===== config.mk =====
export PLATFORM = asap7
export DESIGN_NAME = avr_uart_tx
export DESIGN_NICKNAME = d
export VERILOG_FILES = /design/src/rtl/avr_uart_tx_pkg.sv /design/src/rtl/avr_uart_tx_byte_fifo.sv /design/src/rtl/avr_uart_tx.sv
export SDC_FILE = /design/constraint.sdc
export NUM_CORES = 1
export LEC_CHECK = 0
export ABC_AREA = 1
export BUFFER_PORTS_ARGS = -buffer_cell BUFx2_ASAP7_75t_R
export CAP_MARGIN = 40
export CORE_AREA = 2 2 19.1 19.3
export CORNER = BC
export CTS_CLUSTER_DIAMETER = 20
export DETAILED_ROUTE_END_ITERATION = 8
export DIE_AREA = 0 0 21.1 21.3
export HOLD_SLACK_MARGIN = 2.0
export PLACE_DENSITY = 0.52
export SLEW_MARGIN = 20
export SYNTH_ARGS = -nofsm -noshare
export SYNTH_HDL_FRONTEND = slang
export SYNTH_SLANG_ARGS = --single-unit

===== constraint.sdc =====
# times in ps, capacitances in fF
create_clock -name sysclk -period 340 [get_ports sysclk]
set_input_delay 17 -clock sysclk [delete_from_list [all_inputs] [get_ports sysclk]]
set_output_delay 17 -clock sysclk [all_outputs]
set_load 2 [all_outputs]

===== src/rtl/avr_uart_tx_pkg.sv =====
// Shared definitions for the AVR UART link: state encodings, frame shape and default bit period.
// The receiver side imports the same package so both ends agree on framing.
package avr_uart_tx_pkg;

    typedef enum logic [1:0] {
        IDLE  = 2'd0,
        START = 2'd1,
        DATA  = 2'd2,
        STOP  = 2'd3
    } tx_state_t;

    localparam int DATA_BITS            = 8;
    localparam int FRAME_BITS           = 10;
    localparam int DEFAULT_CLKS_PER_BIT = 434;

    // Width of a counter that must hold 0..clks_per_bit-1.
    function automatic int timer_width(input int clks_per_bit);
        return (clks_per_bit <= 2) ? 1 : $clog2(clks_per_bit);
    endfunction

endpackage


===== src/rtl/avr_uart_tx_byte_fifo.sv =====
// Synchronous byte FIFO with first-word fall-through: dout always shows the head entry.
// A push while full is ignored even if a pop happens on the same edge.
module byte_fifo #(
    parameter int FIFO_AW = 3
) (
    input  logic               clk,
    input  logic               srst,
    input  logic               push,
    input  logic               pop,
    input  logic [7:0]         din,
    output logic [7:0]         dout,
    output logic               full,
    output logic               empty,
    output logic [FIFO_AW:0]   level
);

    localparam int DEPTH = 2 ** FIFO_AW;

    logic [7:0]         r_mem [DEPTH];
    logic [FIFO_AW-1:0] r_wr_ptr;
    logic [FIFO_AW-1:0] r_rd_ptr;
    logic [FIFO_AW:0]   r_level;
    logic               w_push_ok;
    logic               w_pop_ok;

    assign full      = (r_level == (FIFO_AW + 1)'(DEPTH));
    assign empty     = (r_level == '0);
    assign level     = r_level;
    assign w_push_ok = push && !full;
    assign w_pop_ok  = pop && !empty;

    always_ff @(posedge clk) begin
        if (srst) begin
            r_wr_ptr <= '0;
            r_rd_ptr <= '0;
            r_level  <= '0;
        end else begin
            if (w_push_ok) begin
                r_wr_ptr <= r_wr_ptr + 1'b1;
            end
            if (w_pop_ok) begin
                r_rd_ptr <= r_rd_ptr + 1'b1;
            end
            case ({w_push_ok, w_pop_ok})
                2'b10:   r_level <= r_level + 1'b1;
                2'b01:   r_level <= r_level - 1'b1;
                default: r_level <= r_level;
            endcase
        end
    end

    // Storage carries no reset; stale entries are unreachable once the pointers clear.
    always_ff @(posedge clk) begin
        if (w_push_ok) begin
            r_mem[r_wr_ptr] <= din;
        end
    end

    assign dout = r_mem[r_rd_ptr];

endmodule


===== src/rtl/avr_uart_tx.sv =====
// 8N1 serial transmitter towards the AVR supervisor, fed by a small byte FIFO and
// gated at frame boundaries by the AVR's synchronised busy flag.
module avr_uart_tx
    import avr_uart_tx_pkg::*;
#(
    parameter int CLKS_PER_BIT = DEFAULT_CLKS_PER_BIT,
    parameter int FIFO_AW      = 3
) (
    input  logic               sysclk,
    input  logic               sysrst,
    input  logic [7:0]         wr_data,
    input  logic               wr_en,
    output logic               full,
    output logic [FIFO_AW:0]   level,
    output logic               overflow,
    input  logic               ovf_clr,
    output logic               tx_active,
    input  logic               avr_rx_busy,
    output logic               avr_rx
);

    localparam int             TW       = timer_width(CLKS_PER_BIT);
    localparam logic [TW-1:0]  BIT_LAST = TW'(CLKS_PER_BIT - 1);
    localparam logic [2:0]     IDX_LAST = 3'(DATA_BITS - 1);

    tx_state_t      r_state;
    tx_state_t      w_state_next;
    logic [TW-1:0]  r_timer;
    logic [TW-1:0]  w_timer_next;
    logic [2:0]     r_bit_idx;
    logic [2:0]     w_bit_idx_next;
    logic [7:0]     r_shift;
    logic [7:0]     w_shift_next;
    logic           r_avr_rx;
    logic           w_avr_rx_next;
    logic           r_busy_meta;
    logic           r_busy_s;
    logic           r_overflow;

    logic           w_pop;
    logic           w_bit_done;
    logic           w_can_start;
    logic [7:0]     w_fifo_dout;
    logic           w_fifo_empty;
    logic           w_fifo_full;
    logic [FIFO_AW:0] w_fifo_level;

    byte_fifo #(
        .FIFO_AW (FIFO_AW)
    ) u_fifo (
        .clk   (sysclk),
        .srst  (sysrst),
        .push  (wr_en),
        .pop   (w_pop),
        .din   (wr_data),
        .dout  (w_fifo_dout),
        .full  (w_fifo_full),
        .empty (w_fifo_empty),
        .level (w_fifo_level)
    );

    // Busy resets to 1 so nothing starts until the AVR has been seen idle for two edges.
    always_ff @(posedge sysclk) begin
        if (sysrst) begin
            r_busy_meta <= 1'b1;
            r_busy_s    <= 1'b1;
        end else begin
            r_busy_meta <= avr_rx_busy;
            r_busy_s    <= r_busy_meta;
        end
    end

    always_ff @(posedge sysclk) begin
        if (sysrst) begin
            r_overflow <= 1'b0;
        end else if (wr_en && w_fifo_full) begin
            r_overflow <= 1'b1;
        end else if (ovf_clr) begin
            r_overflow <= 1'b0;
        end
    end

    assign w_bit_done  = (r_timer == BIT_LAST);
    assign w_can_start = !w_fifo_empty && !r_busy_s;

    always_comb begin
        w_state_next   = r_state;
        w_shift_next   = r_shift;
        w_bit_idx_next = r_bit_idx;
        w_avr_rx_next  = r_avr_rx;
        w_pop          = 1'b0;
        w_timer_next   = (r_state == IDLE || w_bit_done) ? '0 : r_timer + 1'b1;

        case (r_state)
            IDLE: begin
                w_avr_rx_next = 1'b1;
                if (w_can_start) begin
                    w_state_next  = START;
                    w_pop         = 1'b1;
                    w_shift_next  = w_fifo_dout;
                    w_avr_rx_next = 1'b0;
                end
            end
            START: begin
                if (w_bit_done) begin
                    w_state_next   = DATA;
                    w_bit_idx_next = '0;
                    w_avr_rx_next  = r_shift[0];
                end
            end
            DATA: begin
                if (w_bit_done) begin
                    w_shift_next = {1'b0, r_shift[7:1]};
                    if (r_bit_idx == IDX_LAST) begin
                        w_state_next  = STOP;
                        w_avr_rx_next = 1'b1;
                    end else begin
                        w_bit_idx_next = r_bit_idx + 1'b1;
                        w_avr_rx_next  = r_shift[1];
                    end
                end
            end
            STOP: begin
                // Chain straight into the next start bit so queued bytes go out back-to-back.
                if (w_bit_done) begin
                    if (w_can_start) begin
                        w_state_next  = START;
                        w_pop         = 1'b1;
                        w_shift_next  = w_fifo_dout;
                        w_avr_rx_next = 1'b0;
                    end else begin
                        w_state_next  = IDLE;
                        w_avr_rx_next = 1'b1;
                    end
                end
            end
            default: begin
                w_state_next  = IDLE;
                w_avr_rx_next = 1'b1;
            end
        endcase
    end

    always_ff @(posedge sysclk) begin
        if (sysrst) begin
            r_state   <= IDLE;
            r_timer   <= '0;
            r_bit_idx <= '0;
            r_shift   <= '0;
            r_avr_rx  <= 1'b1;
        end else begin
            r_state   <= w_state_next;
            r_timer   <= w_timer_next;
            r_bit_idx <= w_bit_idx_next;
            r_shift   <= w_shift_next;
            r_avr_rx  <= w_avr_rx_next;
        end
    end

    assign avr_rx    = r_avr_rx;
    assign tx_active = (r_state != IDLE);
    assign full      = w_fifo_full;
    assign level     = w_fifo_level;
    assign overflow  = r_overflow;

endmodule


# After elaboration in Yosys (flattened, before gate mapping)
# Memory sizes are Yosys's and may differ from the RTL's. A register that Yosys moved wholly into a read port is not among the register bits.
# Index checks and enable logic that the tools add are counted.
dict set report word_totals {
  latch_bits 0
  register_bits 36
  mem_count 1
  mem_bits_rw 64
  inputBits 13
  romBits 0
  wordCells 83
  out_inout_bits 8
}
# name depth word_bits rd rd_clocked_by_memory_dff wr line_no
set mem_list {}
lappend mem_list {u_fifo.r_mem 8 8 1 1 1 avr_uart_tx_byte_fifo.sv:19} ;# logic [7:0] r_mem [DEPTH];
dict set report classes {
  n_eq_ne 14
  shift 0
  n_div 0
  bitwise_logic 0
  n_reduce_logical 20
  mul 0
  add_sub_neg 6
  mux 31
  order_cmp 0
}
# op count
set op_table {}
lappend op_table {{$mux W8} 3}
lappend op_table {{$pmux W8 S3} 1}
lappend op_table {{$mux W3} 5}
lappend op_table {{$mux W1} 12}
lappend op_table {{$ne A2 B2 Y1 const B} 6}
lappend op_table {{$mux W2} 5}
lappend op_table {{$add A3 B1 Y3 const B} 3}
lappend op_table {{$add A9 B1 Y9 const B} 1}
lappend op_table {{$eq A9 B9 Y1 const B} 1}
lappend op_table {{$pmux W2 S4} 1}
lappend op_table {{$pmux W4 S2} 1}
lappend op_table {{$reduce_bool A2 Y1} 4}
lappend op_table {{$eq A2 B2 Y1 const B} 3}
lappend op_table {{$pmux W3 S2} 1}
lappend op_table {{$reduce_and A3 Y1} 2}
lappend op_table {{$reduce_and A5 Y1} 1}
lappend op_table {{$add A4 B1 Y4 const B} 1}
lappend op_table {{$eq A2 B1 Y1 const B} 2}
lappend op_table {{$eq A4 B4 Y1 const B} 1}
lappend op_table {{$logic_and A1 B1 Y1} 4}
lappend op_table {{$logic_not A4 Y1} 1}
lappend op_table {{$pmux W1 S4} 1}
lappend op_table {{$reduce_and A4 Y1} 1}
lappend op_table {{$sub A4 B1 Y4 const B} 1}
lappend op_table {{other kinds (7)} 9}

# Depth between registers and ports, before layout
# Gate-level depths: netlist of run 1.
dict set report logic_depth {
  ltp_word 9
  ltp_mapped 12
  ltp_nobuf 12
}

# Cells and area by module
# Synthesis of run 1 repeated with hierarchy kept, for this count alone.
dict set report hier_totals {
  hier_cells 612
  hier_area_um2 76.895
}
# module seq_area_each_um2 cells_each area_per_inst_um2 n_inst
set by_module_without_submodules {}
lappend by_module_without_submodules {byte_fifo 22.453 409 52.605 1}
lappend by_module_without_submodules {avr_uart_tx 7.582 203 24.290 1}

# Worst setup path after synthesis of run 1
# No wires, ideal clock.
dict set report synth_timing {
  path_type {register -> register}
  startpoint {register r_state[1]}
  endpoint {register u_fifo.r_level[2] (netlist: u_fifo.level[2])}
  period_less_slack_ps 240.9
  arrival_time_ps 229.4
  slack_ps 99.1
  setup_ps 11.6
  path_stages_with_launch 13
  path_buffers 0
  t_required_ps 328.4
  cell_sequence {DFFHQNx1 INVx1 NOR2x1 NOR2x1 INVx1 NOR2x1 NAND2x1 NOR2x2 FAx1 XOR2x2 NOR2x1 AOI21x1 AOI21x1}
}
dict set report synth_via {
  elab_chain_cells 5
  word_cells_on_any_way 8
  classes_between {3 x eq/ne; 2 x mux; 3 x reduce/logical}
}
# item line_no
set synth_lines {}
lappend synth_lines {{start: declaration} avr_uart_tx.sv:26} ;# tx_state_t r_state;
lappend synth_lines {{start signal: assignment} avr_uart_tx.sv:152} ;# r_state <= w_state_next;
lappend synth_lines {{$eq A2 B2 Y1 or $logic_not A2 Y1 (tied branches)} avr_uart_tx.sv:94} ;# case (r_state)
lappend synth_lines {{$pmux W1 S2 *} avr_uart_tx.sv:94}
lappend synth_lines {{$logic_and A1 B1 Y1 *} avr_uart_tx_byte_fifo.sv:30} ;# assign w_pop_ok = pop && !empty;
lappend synth_lines {{$eq A2 B1 Y1 or $eq A2 B2 Y1 (tied branches)} avr_uart_tx_byte_fifo.sv:44} ;# case ({w_push_ok, w_pop_ok})
lappend synth_lines {{$pmux W4 S2 or $reduce_bool A2 Y1 (tied branches)} --}
lappend synth_lines {{end signal: assignment} avr_uart_tx_byte_fifo.sv:45} ;# 2'b10: r_level <= r_level + 1'b1;
lappend synth_lines {{end signal: assignment} avr_uart_tx_byte_fifo.sv:46} ;# 2'b01: r_level <= r_level - 1'b1;
lappend synth_lines {{end signal: assignment} avr_uart_tx_byte_fifo.sv:47} ;# default: r_level <= r_level;
lappend synth_lines {{end: declaration} avr_uart_tx_byte_fifo.sv:22} ;# logic [FIFO_AW:0] r_level;
# Mark *: on every way between the ends. The rest lies on a longest branch, timed or not.
# A chain may end at the register's enable or synchronous reset.

# Worst setup path after layout of run 1
# Ends and elaborated chain as after synthesis.

==> flow_summary.toml, run 1 <==
[logic_synthesis]
synth-seq-area-share_pct = 41.9
yosysWarnings = 1
syn_area_um2 = 71.6
synthesis.nets = 571
ys_ff_latch = 103
netlist-cell-type-count = 28
syn-mean-instance-area_um2 = 0.129
synthCells = 557

[clocking]
ctsLongestPathBuffers = 2
cts.htree.levels = 3
cts_buffers = 9
clock_pin_transition_on_the_worst_setup_and_hold_timing_paths_ps = 23
post_cts_resize_count = 0
clkSinkCount = 103
insertion_delay_ps = 51
cts_tree = "done"
clock_tree.root_cell = "BUFx4"

[critical_path]
critical-path-top-cell-by-count = "NOR2x1"
worstPathCellList = "INVx1 -> AND2x2 -> NOR2x1 -> INVx1 -> NOR2x1 -> NAND2x1 -> NOR2x2 -> FAx1 -> XOR2x2 -> NOR2x1 -> AOI21x1 -> AOI21x1"
critPathKind = "flop to flop"
r2r-start = "r_state[1]$_SDFFE_PP0P_"
crit_required_ps = 378
worst-path-stages = 12
critical_path.startpoint_type = "flop"
cp-end-kind = "flop"
r2r_cells = 12
crit_slowest_cell = "DFFHQNx1"
path_max_fanout = 13
critPathTopFamily = "simple AND/OR/NAND/NOR gates"
arrival_worst_endpoint_ps = 310
worst_path_largest_cell_delay_ps = 45
timing.critical_path.from = "r_state[1]$_SDFFE_PP0P_"
cp.buffers_inverters = 2

[global_route]
globalRoutem2Util_pct = 8.85
grt_pass1_wl_um = 2070
grt_most_used_layer = "M2"
grt_start_max_net_pins = 33
grt.overflow.total = 0
grt_util_all_layers_pct = 3.53
gr-usage-m3_pct = 6.42
grt_pass1_vias = 4075
grtUsagem4_pct = 1.35

[placement]
placement.io_buffers = 20
place_area_um2 = 73.0
global_placement_routability_congestion = 0.520
place.detailed.instances = 675
detailedPlacementHpwl_um = 863

[sta]
slew-limit-headroom_pct = 61.6
final_period_minus_worst_setup_slack_ps = 273
timing_hold_violations_final = 0
worstMarginPinSlew_ps = 123
rsz0062_at_grt = "false"
finalSetupViolations = 0
setup_total_negative_slack_ps = 0
maximum_clock_frequency_mhz = 3670
drv_slew = 0
post-route-period-util_pct = 80.2
final.setup_skew_ps = 4.49

[power_and_ir_drop]
clockPowerShare_pct = 24.8
net-switching-power_uw = 329
peakVddDrop_mv = 3.93
report.power.total_mw = 1.16
leakagePower_nw = 44.6
cellPowerDensity_mw_per_mm2 = 15100
power.switching_fraction_pct = 28.2
pwr-share-seq_pct = 54.2
power_frac_comb_pct = 21.1
p_int_uw = 835

[outcome]
outcome = "finished, final reports clean"

[hold_path]
worstHoldPathCells = 3
hold_path_class = "input pin to flop"
worst_hold_startpoint = "sysrst"

[floorplanning]
floorplan.initialDensity_pct = 24.8
core_region_area_um2 = 289
boundaryPins = 21
fp-row-count = 63
die-area_um2 = 449
chipHeight_um = 21.3
horizontal_extent_of_the_die_um = 21.1

[routing]
drtAntennaViolNets = 0
drt_drc_violations_left = 0
routed_wl_um = 1290
detail_route.iter0.violations = 82
route.vias.total = 4386
viasPerCell = 6.14
drtPass1Iterations = 3
wl_per_cell_um = 1.81

[final_layout]
final-instance-count-excl-fill = 714
final_layout_size_suffix_gt1_share_pct = 16.7
area.growth.synth_to_final_pct = 7.33
finish.utilization_pct = 26.6
design.final.nets = 598
post_route_standard_cell_area_excluding_fillers_um2 = 76.9
insertedDiodeCount = 0

[job]
drv.max_cap_violation_count = 0
[tightest hold or removal path, stage by stage]
cell     delay, ps
BUFx2           10
BUFx2           27
AOI21x1         10
[cell usage in the layout, fill, tap and decap left out, types with 2 or more instances in the layout]
cell | synthesis | final
AO21x1 | 146 | 146
NAND3x1 | 2 | 2
INVx1 | 43 | 43
NOR2x1 | 93 | 93
AND3x1 | 25 | 25
AND2x4 | 2 | 2
BUFx2 | 13 | 44
AOI21x1 | 22 | 22
BUFx3 | 0 | 3
OA211x2 | 2 | 2
NAND2x1 | 36 | 36
OAI21x1 | 15 | 15
NOR2x2 | 5 | 5
AND2x2 | 8 | 8
OA21x2 | 5 | 5
AO21x2 | 2 | 2
BUFx4 | 0 | 9
NOR3x1 | 2 | 2
DFFHQNx1 | 103 | 103
OR2x2 | 8 | 8
[state kept, by name (all words and copies together) (netlist names), named ones only]
register         flops
u_fifo.r_wr_ptr      3
r_state              2
avr_rx               1
overflow             1
r_timer              9
u_fifo.r_rd_ptr      3
r_shift              8
r_busy_s             1
r_bit_idx            3
r_busy_meta          1
u_fifo.level         4
u_fifo.r_mem        64
[synth_stat cells (all sizes together)]
master | number | area [µm²]
AO21 | 148 | 13.0
DFFHQN | 103 | 30.0
NOR2 | 98 | 8.86
INV | 44 | 1.94
NAND2 | 36 | 3.15
BUF | 31 | 4.01
AND3 | 25 | 2.19
AOI21 | 22 | 2.57
OAI21 | 15 | 1.75
AND2 | 10 | 0.991
OR2 | 8 | 0.700
OA21 | 5 | 0.510
NAND3 | 3 | 0.612
NOR3 | 2 | 0.321
OA211 | 2 | 0.233
AOI22 | 1 | 0.146
FA | 1 | 0.204
OR5 | 1 | 0.117
XNOR2 | 1 | 0.160
XOR2 | 1 | 0.160
[path summary, 6_finish.rpt]
check	end	slack, ps
max reg2reg	u_fifo.level[2]$_SDFFE_PP0P_	67
min reg2reg	r_busy_s$_SDFF_PP1_	31
min	u_fifo.level[2]$_SDFFE_PP0P_	3
max	u_fifo.level[2]$_SDFFE_PP0P_	67
[kinds of logic (layout without fill, tap and decap cells)]
kind of cell | Yosys count | after routing | synth area share [%]
DFF | 103 | 103 | 41.9
adders and majority gates | 1 | 1 | 0.285
AOI/OAI and AO/OA | 193 | 193 | 25.4
and+or+nand+nor | 183 | 183 | 23.7
xor gates and xnor gates | 2 | 2 | 0.448
buffers and inverters | 75 | 106 | 8.30
[what timing repair did]
action                    in CTS  in global routing
hold buffers                  24                  0
hold endpoints to repair      75                  0
setup buffers                  0                  0
[layer usage]
layer,wire [µm],up-vias,part of all wire [%]
M7,0,-,0
M6,0,0,0
M5,19,0,1.5
M4,71,11,5.5
M3,575,109,45
M2,623,2388,48
M1,-,1878,-
[power by group through the flow]
| stage | Clock (mW) | Sequential [mW] | Combinational, mW |
|---|---|---|---|
| after floorplan | 0 | 0.644 | 0.222 |
| after global placement | 0 | 0.650 | 0.240 |
| after detailed placement | 0 | 0.649 | 0.239 |
| after CTS | 0.294 | 0.631 | 0.246 |
| after global routing | 0.304 | 0.635 | 0.259 |
| final | 0.289 | 0.630 | 0.245 |
[per-stage QoR]
| step | hold WS [ps] | setup slack, ps |
|---|---|---|
| 2_1_floorplan | 20.6 | 99.1 |
| 3_3_place_gp | 31.2 | 67.7 |
| 3_5_place_dp | 30.9 | 64.4 |
| 4_1_cts | 2.33 | 65.7 |
| 5_1_grt | 3.32 | 53.8 |
| 6_report | 3.04 | 67.5 |
[area by class of cell]
class / instances / area (µm²)
Multi-Input combinational cell: 379 / 35.6
Tap cell: 126 / 3.67
Clock inverter: 4 / 0.642
Sequential cell: 103 / 30.0
Fill cell: 1337 / 212
Timing Repair Buffer: 47 / 3.47
Inverter: 44 / 1.94
Clock buffer: 11 / 1.47
Note: power is estimated with default switching activity, not from simulation.
==> inputs of run 2 (changes only) <==
==> constraint.sdc (replaced) <==
# times in ps, capacitances in fF
create_clock -name sysclk -period 253 [get_ports sysclk]
set_input_delay 12.65 -clock sysclk [delete_from_list [all_inputs] [get_ports sysclk]]
set_output_delay 12.65 -clock sysclk [all_outputs]
set_load 2 [all_outputs]
==> flow_summary.toml, run 2 (synthesis gave the netlist of run 1 again) <==
[clocking]
insertion_delay_ps = 53
clkSinkCount = 103
cts.htree.levels = 3
cts_tree = "done"
clock_pin_transition_on_the_worst_setup_and_hold_timing_paths_ps = 24
clock_tree.root_cell = "BUFx4"
post-cts-setup-buffers = 0
cts_buffers = 9
ctsLongestPathBuffers = 2

[placement]
detailedPlacementHpwl_um = 866
place.detailed.instances = 691
global_placement_routability_congestion = 0.517
placement.io_buffers = 20
place_area_um2 = 74.5

[critical_path]
arrival_worst_endpoint_ps = 278
path_max_fanout = 3
timing.critical_path.from = "r_state[1]$_SDFFE_PP0P_"
critical_path.startpoint_type = "flop"
r2r-start = "r_state[1]$_SDFFE_PP0P_"
crit_required_ps = 292
critPathKind = "flop to flop"
cp-end-kind = "flop"

[power_and_ir_drop]
peakVddDrop_mv = 5.07
report.power.total_mw = 1.58
net-switching-power_uw = 451
power.switching_fraction_pct = 28.5
clockPowerShare_pct = 25.4
cellPowerDensity_mw_per_mm2 = 20000
power_frac_comb_pct = 21.2
leakagePower_nw = 46.7
p_int_mw = 1.13
pwr-share-seq_pct = 53.5

[final_layout]
post_route_standard_cell_area_excluding_fillers_um2 = 78.9
design.final.nets = 617
final_layout_size_suffix_gt1_share_pct = 19.6
area.sequential_um2 = 30.0
largest_register_ffs = 64
insertedDiodeCount = 0
mostFrequentLayoutCells = "AO21x1 (146), DFFHQNx1 (103), NOR2x1 (93)"
multiInputGateArea_um2 = 35.7
area.growth.synth_to_final_pct = 10.2
regMostFlops = "u_fifo.r_mem"
layout.cells.most_common = "AO21x1"
top_regs = "u_fifo.r_mem (64), r_timer (9), r_shift (8)"
number_of_filler_cells_placed_in_the_layout = 1336
final-instance-count-excl-fill = 734

[global_route]
grt_util_all_layers_pct = 3.59
grt_pass1_vias = 4096
grt_start_max_net_pins = 33
grt.overflow.total = 0
grt_pass1_wl_um = 2100

[routing]
drtPass1Iterations = 3
viasPerCell = 6.02
drtAntennaViolNets = 0
m3RoutedLength_um = 557
detailroute.wirelength.m4_um = 63
detail_route.iter0.violations = 90
drt_drc_violations_left = 0
route.vias.total = 4418
routed_wl_um = 1290
wl_m2_um = 657
wl_per_cell_um = 1.76

[floorplanning]
boundaryPins = 21
fp-row-count = 63
die-area_um2 = 449
chipHeight_um = 21.3
core_region_area_um2 = 289
floorplan.initialDensity_pct = 24.8
horizontal_extent_of_the_die_um = 21.1

[sta]
worstMarginPinSlew_ps = 98.2
maximum_clock_frequency_mhz = 4200
drv_slew = 0
rsz0062_at_grt = "false"
final.setup_skew_ps = 5.20
slew-limit-headroom_pct = 69.3
final_period_minus_worst_setup_slack_ps = 238
setup_total_negative_slack_ps = 0
post-route-period-util_pct = 94.2
finalSetupViolations = 0
timing_hold_violations_final = 0

[job]
drv.max_cap_violation_count = 0

[hold_path]
worst_hold_startpoint = "sysrst"
hold_path_class = "input pin to flop"

[outcome]
outcome = "finished, final reports clean"
## run 2: cell count changes in the layout (fill, tap and decap cells not counted), sizes merged
cell     delta
CKINVDC     +1
BUF        +19
## run 2: path summary, 6_finish.rpt
check | depth (start not counted) | endpoint | slack (ps)
worst max-delay path | 12 | u_fifo.level[2]$_SDFFE_PP0P_ | 15
worst min-delay path | 4 | u_fifo.r_wr_ptr[2]$_SDFFE_PP0P_ | 4
worst max register to register | 12 | u_fifo.level[2]$_SDFFE_PP0P_ | 15
worst min register to register | 1 | r_busy_s$_SDFF_PP1_ | 31
## run 2: layout make-up
| type | count | area share (%) |
|---|---|---|
| multi-input combinational | 379 | 45.2 |
| sequential | 103 | 38.0 |
| timing repair buffer | 66 | 6.52 |
| tap | 126 | 4.65 |
| inverter | 44 | 2.46 |
| clock buffer | 11 | 1.87 |
| clock inverter | 5 | 1.22 |
## run 2: power by group through the flow
stage	combinational (mW)	sequential (mW)	clock [mW]
CTS	0.336	0.846	0.408
floorplan	0.298	0.866	0
global route	0.354	0.853	0.425
finish	0.335	0.845	0.402
global placement	0.327	0.872	0
detailed placement	0.326	0.871	0
## run 2: critical path, cell delays in order, from the launching register on
cell	delay, ps
DFFHQNx1	45
INVx1	13
AND2x2	18
NOR2x1	13
INVx1	13
NOR2x1	19
NAND2x2	19
NOR2x2	13
FAx1	20
XOR2x2	26
NOR2x1	10
AOI21x1	8
AOI21x1	9
## run 2: through the flow
stage          setup slack [ps]  utilization [%]  hold slack (ps)
6_report                   14.7             27.3             4.16
5_1_grt                    1.50             27.3             2.49
4_1_cts                    7.97             27.2             2.52
3_5_place_dp               5.57             25.7             29.2
3_3_place_gp               8.83             25.7             29.5
2_1_floorplan              12.1                -             16.2
## run 2: timing repair
action,CTS,global route
hold endpoints to repair,76,3
endpoints found under the setup margin,0,1
gates resized for setup,0,1
hold buffers,26,1
## run 2: layer usage
layer	global-route usage [%]	up-vias	part of all wire, %
M7	0	-	0
M6	0	0	0
M5	0.629	0	1.0
M4	1.21	16	4.9
M3	6.20	101	43
M2	9.47	2384	51
M1	-	1917	-
==> inputs of run 3 (changes only) <==
--- a/config.mk
+++ b/config.mk
@@ -15,6 +15,8 @@
 export DIE_AREA = 0 0 21.1 21.3
 export HOLD_SLACK_MARGIN = 2.0
 export PLACE_DENSITY = 0.52
+export REMOVE_ABC_BUFFERS = 1
+export SKIP_LAST_GASP = 1
 export SLEW_MARGIN = 20
 export SYNTH_ARGS = -nofsm -noshare
 export SYNTH_HDL_FRONTEND = slang
==> flow_summary.toml, run 3 (synthesis gave the netlist of run 1 again) <==
[critical_path]
critical_path.startpoint_type = "flop"
critPathKind = "flop to flop"
worstPathCellList = "INVx1 -> AND2x2 -> NOR2x1 -> INVx1 -> NOR2x1 -> NAND2x1 -> NOR2x2 -> FAx1 -> XOR2x2 -> NOR2x1 -> AOI21x1 -> AOI21x1"
cp-end-kind = "flop"
cp.buffers_inverters = 2
crit_slowest_cell = "DFFHQNx1"
worst_path_largest_cell_delay_ps = 45
arrival_worst_endpoint_ps = 281
critPathTopFamily = "simple AND/OR/NAND/NOR gates"
crit_required_ps = 295
path_max_fanout = 3
critical-path-top-cell-by-count = "NOR2x1"

[placement]
detailedPlacementHpwl_um = 858
place_area_um2 = 74.8
placement.io_buffers = 20
global_placement_routability_congestion = 0.517

[hold_path]
hold_path_class = "input pin to flop"

[floorplanning]
boundaryPins = 21
fp-row-count = 63
core_region_area_um2 = 289
chipHeight_um = 21.3
die-area_um2 = 449
horizontal_extent_of_the_die_um = 21.1
floorplan.initialDensity_pct = 24.8

[clocking]
clkSinkCount = 103
cts_tree = "done"
cts.htree.levels = 3
ctsLongestPathBuffers = 2
insertion_delay_ps = 51
clock_pin_transition_on_the_worst_setup_and_hold_timing_paths_ps = 23
clock_tree.root_cell = "BUFx4"
cts_buffers = 9

[power_and_ir_drop]
leakagePower_nw = 46.8
cellPowerDensity_mw_per_mm2 = 19800
peakVddDrop_mv = 5.46
report.power.total_mw = 1.56

[routing]
viasPerCell = 6.02
drtPass1Iterations = 3
drtAntennaViolNets = 0
route.vias.total = 4422
wl_per_cell_um = 1.75
detail_route.iter0.violations = 111
drt_drc_violations_left = 0
routed_wl_um = 1280

[sta]
hold-worst-slack_ps = 5.64
rsz0062_at_grt = "false"
slew-limit-headroom_pct = 66.5
finalSetupViolations = 0
final.setup_skew_ps = 3.67
timing_hold_violations_final = 0
maximum_clock_frequency_mhz = 4170
final_period_minus_worst_setup_slack_ps = 240
worstMarginPinSlew_ps = 107
post-route-period-util_pct = 94.8
drv_slew = 0
setup_total_negative_slack_ps = 0

[outcome]
outcome = "finished, final reports clean"

[final_layout]
area.growth.synth_to_final_pct = 10.2
mostFrequentLayoutCells = "AO21x1 (146), DFFHQNx1 (103), NOR2x1 (93)"
top_regs = "u_fifo.r_mem (64), r_timer (9), r_shift (8)"
final_layout_size_suffix_gt1_share_pct = 19.5
post_route_standard_cell_area_excluding_fillers_um2 = 78.9
design.final.nets = 618
regMostFlops = "u_fifo.r_mem"
number_of_filler_cells_placed_in_the_layout = 1349
layout.cells.most_common = "AO21x1"
finish.utilization_pct = 27.3
largest_register_ffs = 64
insertedDiodeCount = 0

[global_route]
grt_pass1_vias = 4066
grt_start_max_net_pins = 33
grt_util_all_layers_pct = 3.57
grt_pass1_wl_um = 2070
grt.overflow.total = 0

[job]
drv.max_cap_violation_count = 0
==> run 3: cell count changes in the layout (fill, tap and decap cells not counted), sizes merged <==
cell,change
BUF,+2
INV,-1
==> run 3: cell type report <==
type	instances	area (µm²)	area share [%]
multi-input cells	379	35.6	45.2
inverters	44	1.94	2.46
well taps	126	3.67	4.65
repair buffers	67	5.32	6.74
clock inverters	4	0.816	1.03
flip-flops and latches	103	30.0	38.0
clock buffers	12	1.50	1.90
==> run 3: worst paths after layout <==
| check | from | cells after the start | endpoint | slack (ps) |
|---|---|---|---|---|
| setup / recovery | r_state[1]$_SDFFE_PP0P_ | 12 | u_fifo.level[2]$_SDFFE_PP0P_ | 13 |
| hold / removal | wr_data[3] | 4 | u_fifo.r_mem[7][3]$_DFFE_PP_ | 6 |
| setup reg to reg | r_state[1]$_SDFFE_PP0P_ | 12 | u_fifo.level[2]$_SDFFE_PP0P_ | 13 |
| hold reg to reg | r_busy_meta$_SDFF_PP1_ | 1 | r_busy_s$_SDFF_PP1_ | 32 |
==> run 3: per-layer routing <==
layer / vias up / part of all wire, % / wire, µm / global-route usage, %
M7: - / 0 / 0 / 0
M6: 0 / 0 / 0 / 0
M5: 0 / 1.8 / 23 / 0.797
M4: 14 / 3.9 / 50 / 1.22
M3: 86 / 44 / 570 / 6.49
M2: 2403 / 50 / 640 / 8.89
M1: 1919 / - / - / -
==> run 3: power by group <==
| group | internal [mW] | switching, mW | total, mW |
|---|---|---|---|
| clock network | 0.161 | 0.221 | 0.382 |
| registers | 0.776 | 0.0693 | 0.845 |
| logic | 0.189 | 0.144 | 0.332 |
| total | 1.13 | 0.434 | 1.56 |
==> run 3: repair_timing <==
item	in CTS	in global routing
setup buffers	0	0
resized for setup	0	0
hold endpoints to repair	76	2
hold buffers	24	1
==> run 3: metrics by stage <==
step                setup WS, ps  std cells
global placement            9.07        694
floorplan                  -35.4        526
detailed placement          7.34        694
finish                      13.2        735
global route               0.617        735
CTS                         12.2        734
==> run 3: worst min-delay path: stages <==
cell and delay [ps]:
BUFx2 10, BUFx2 12, BUFx2 18, AO21x1 17
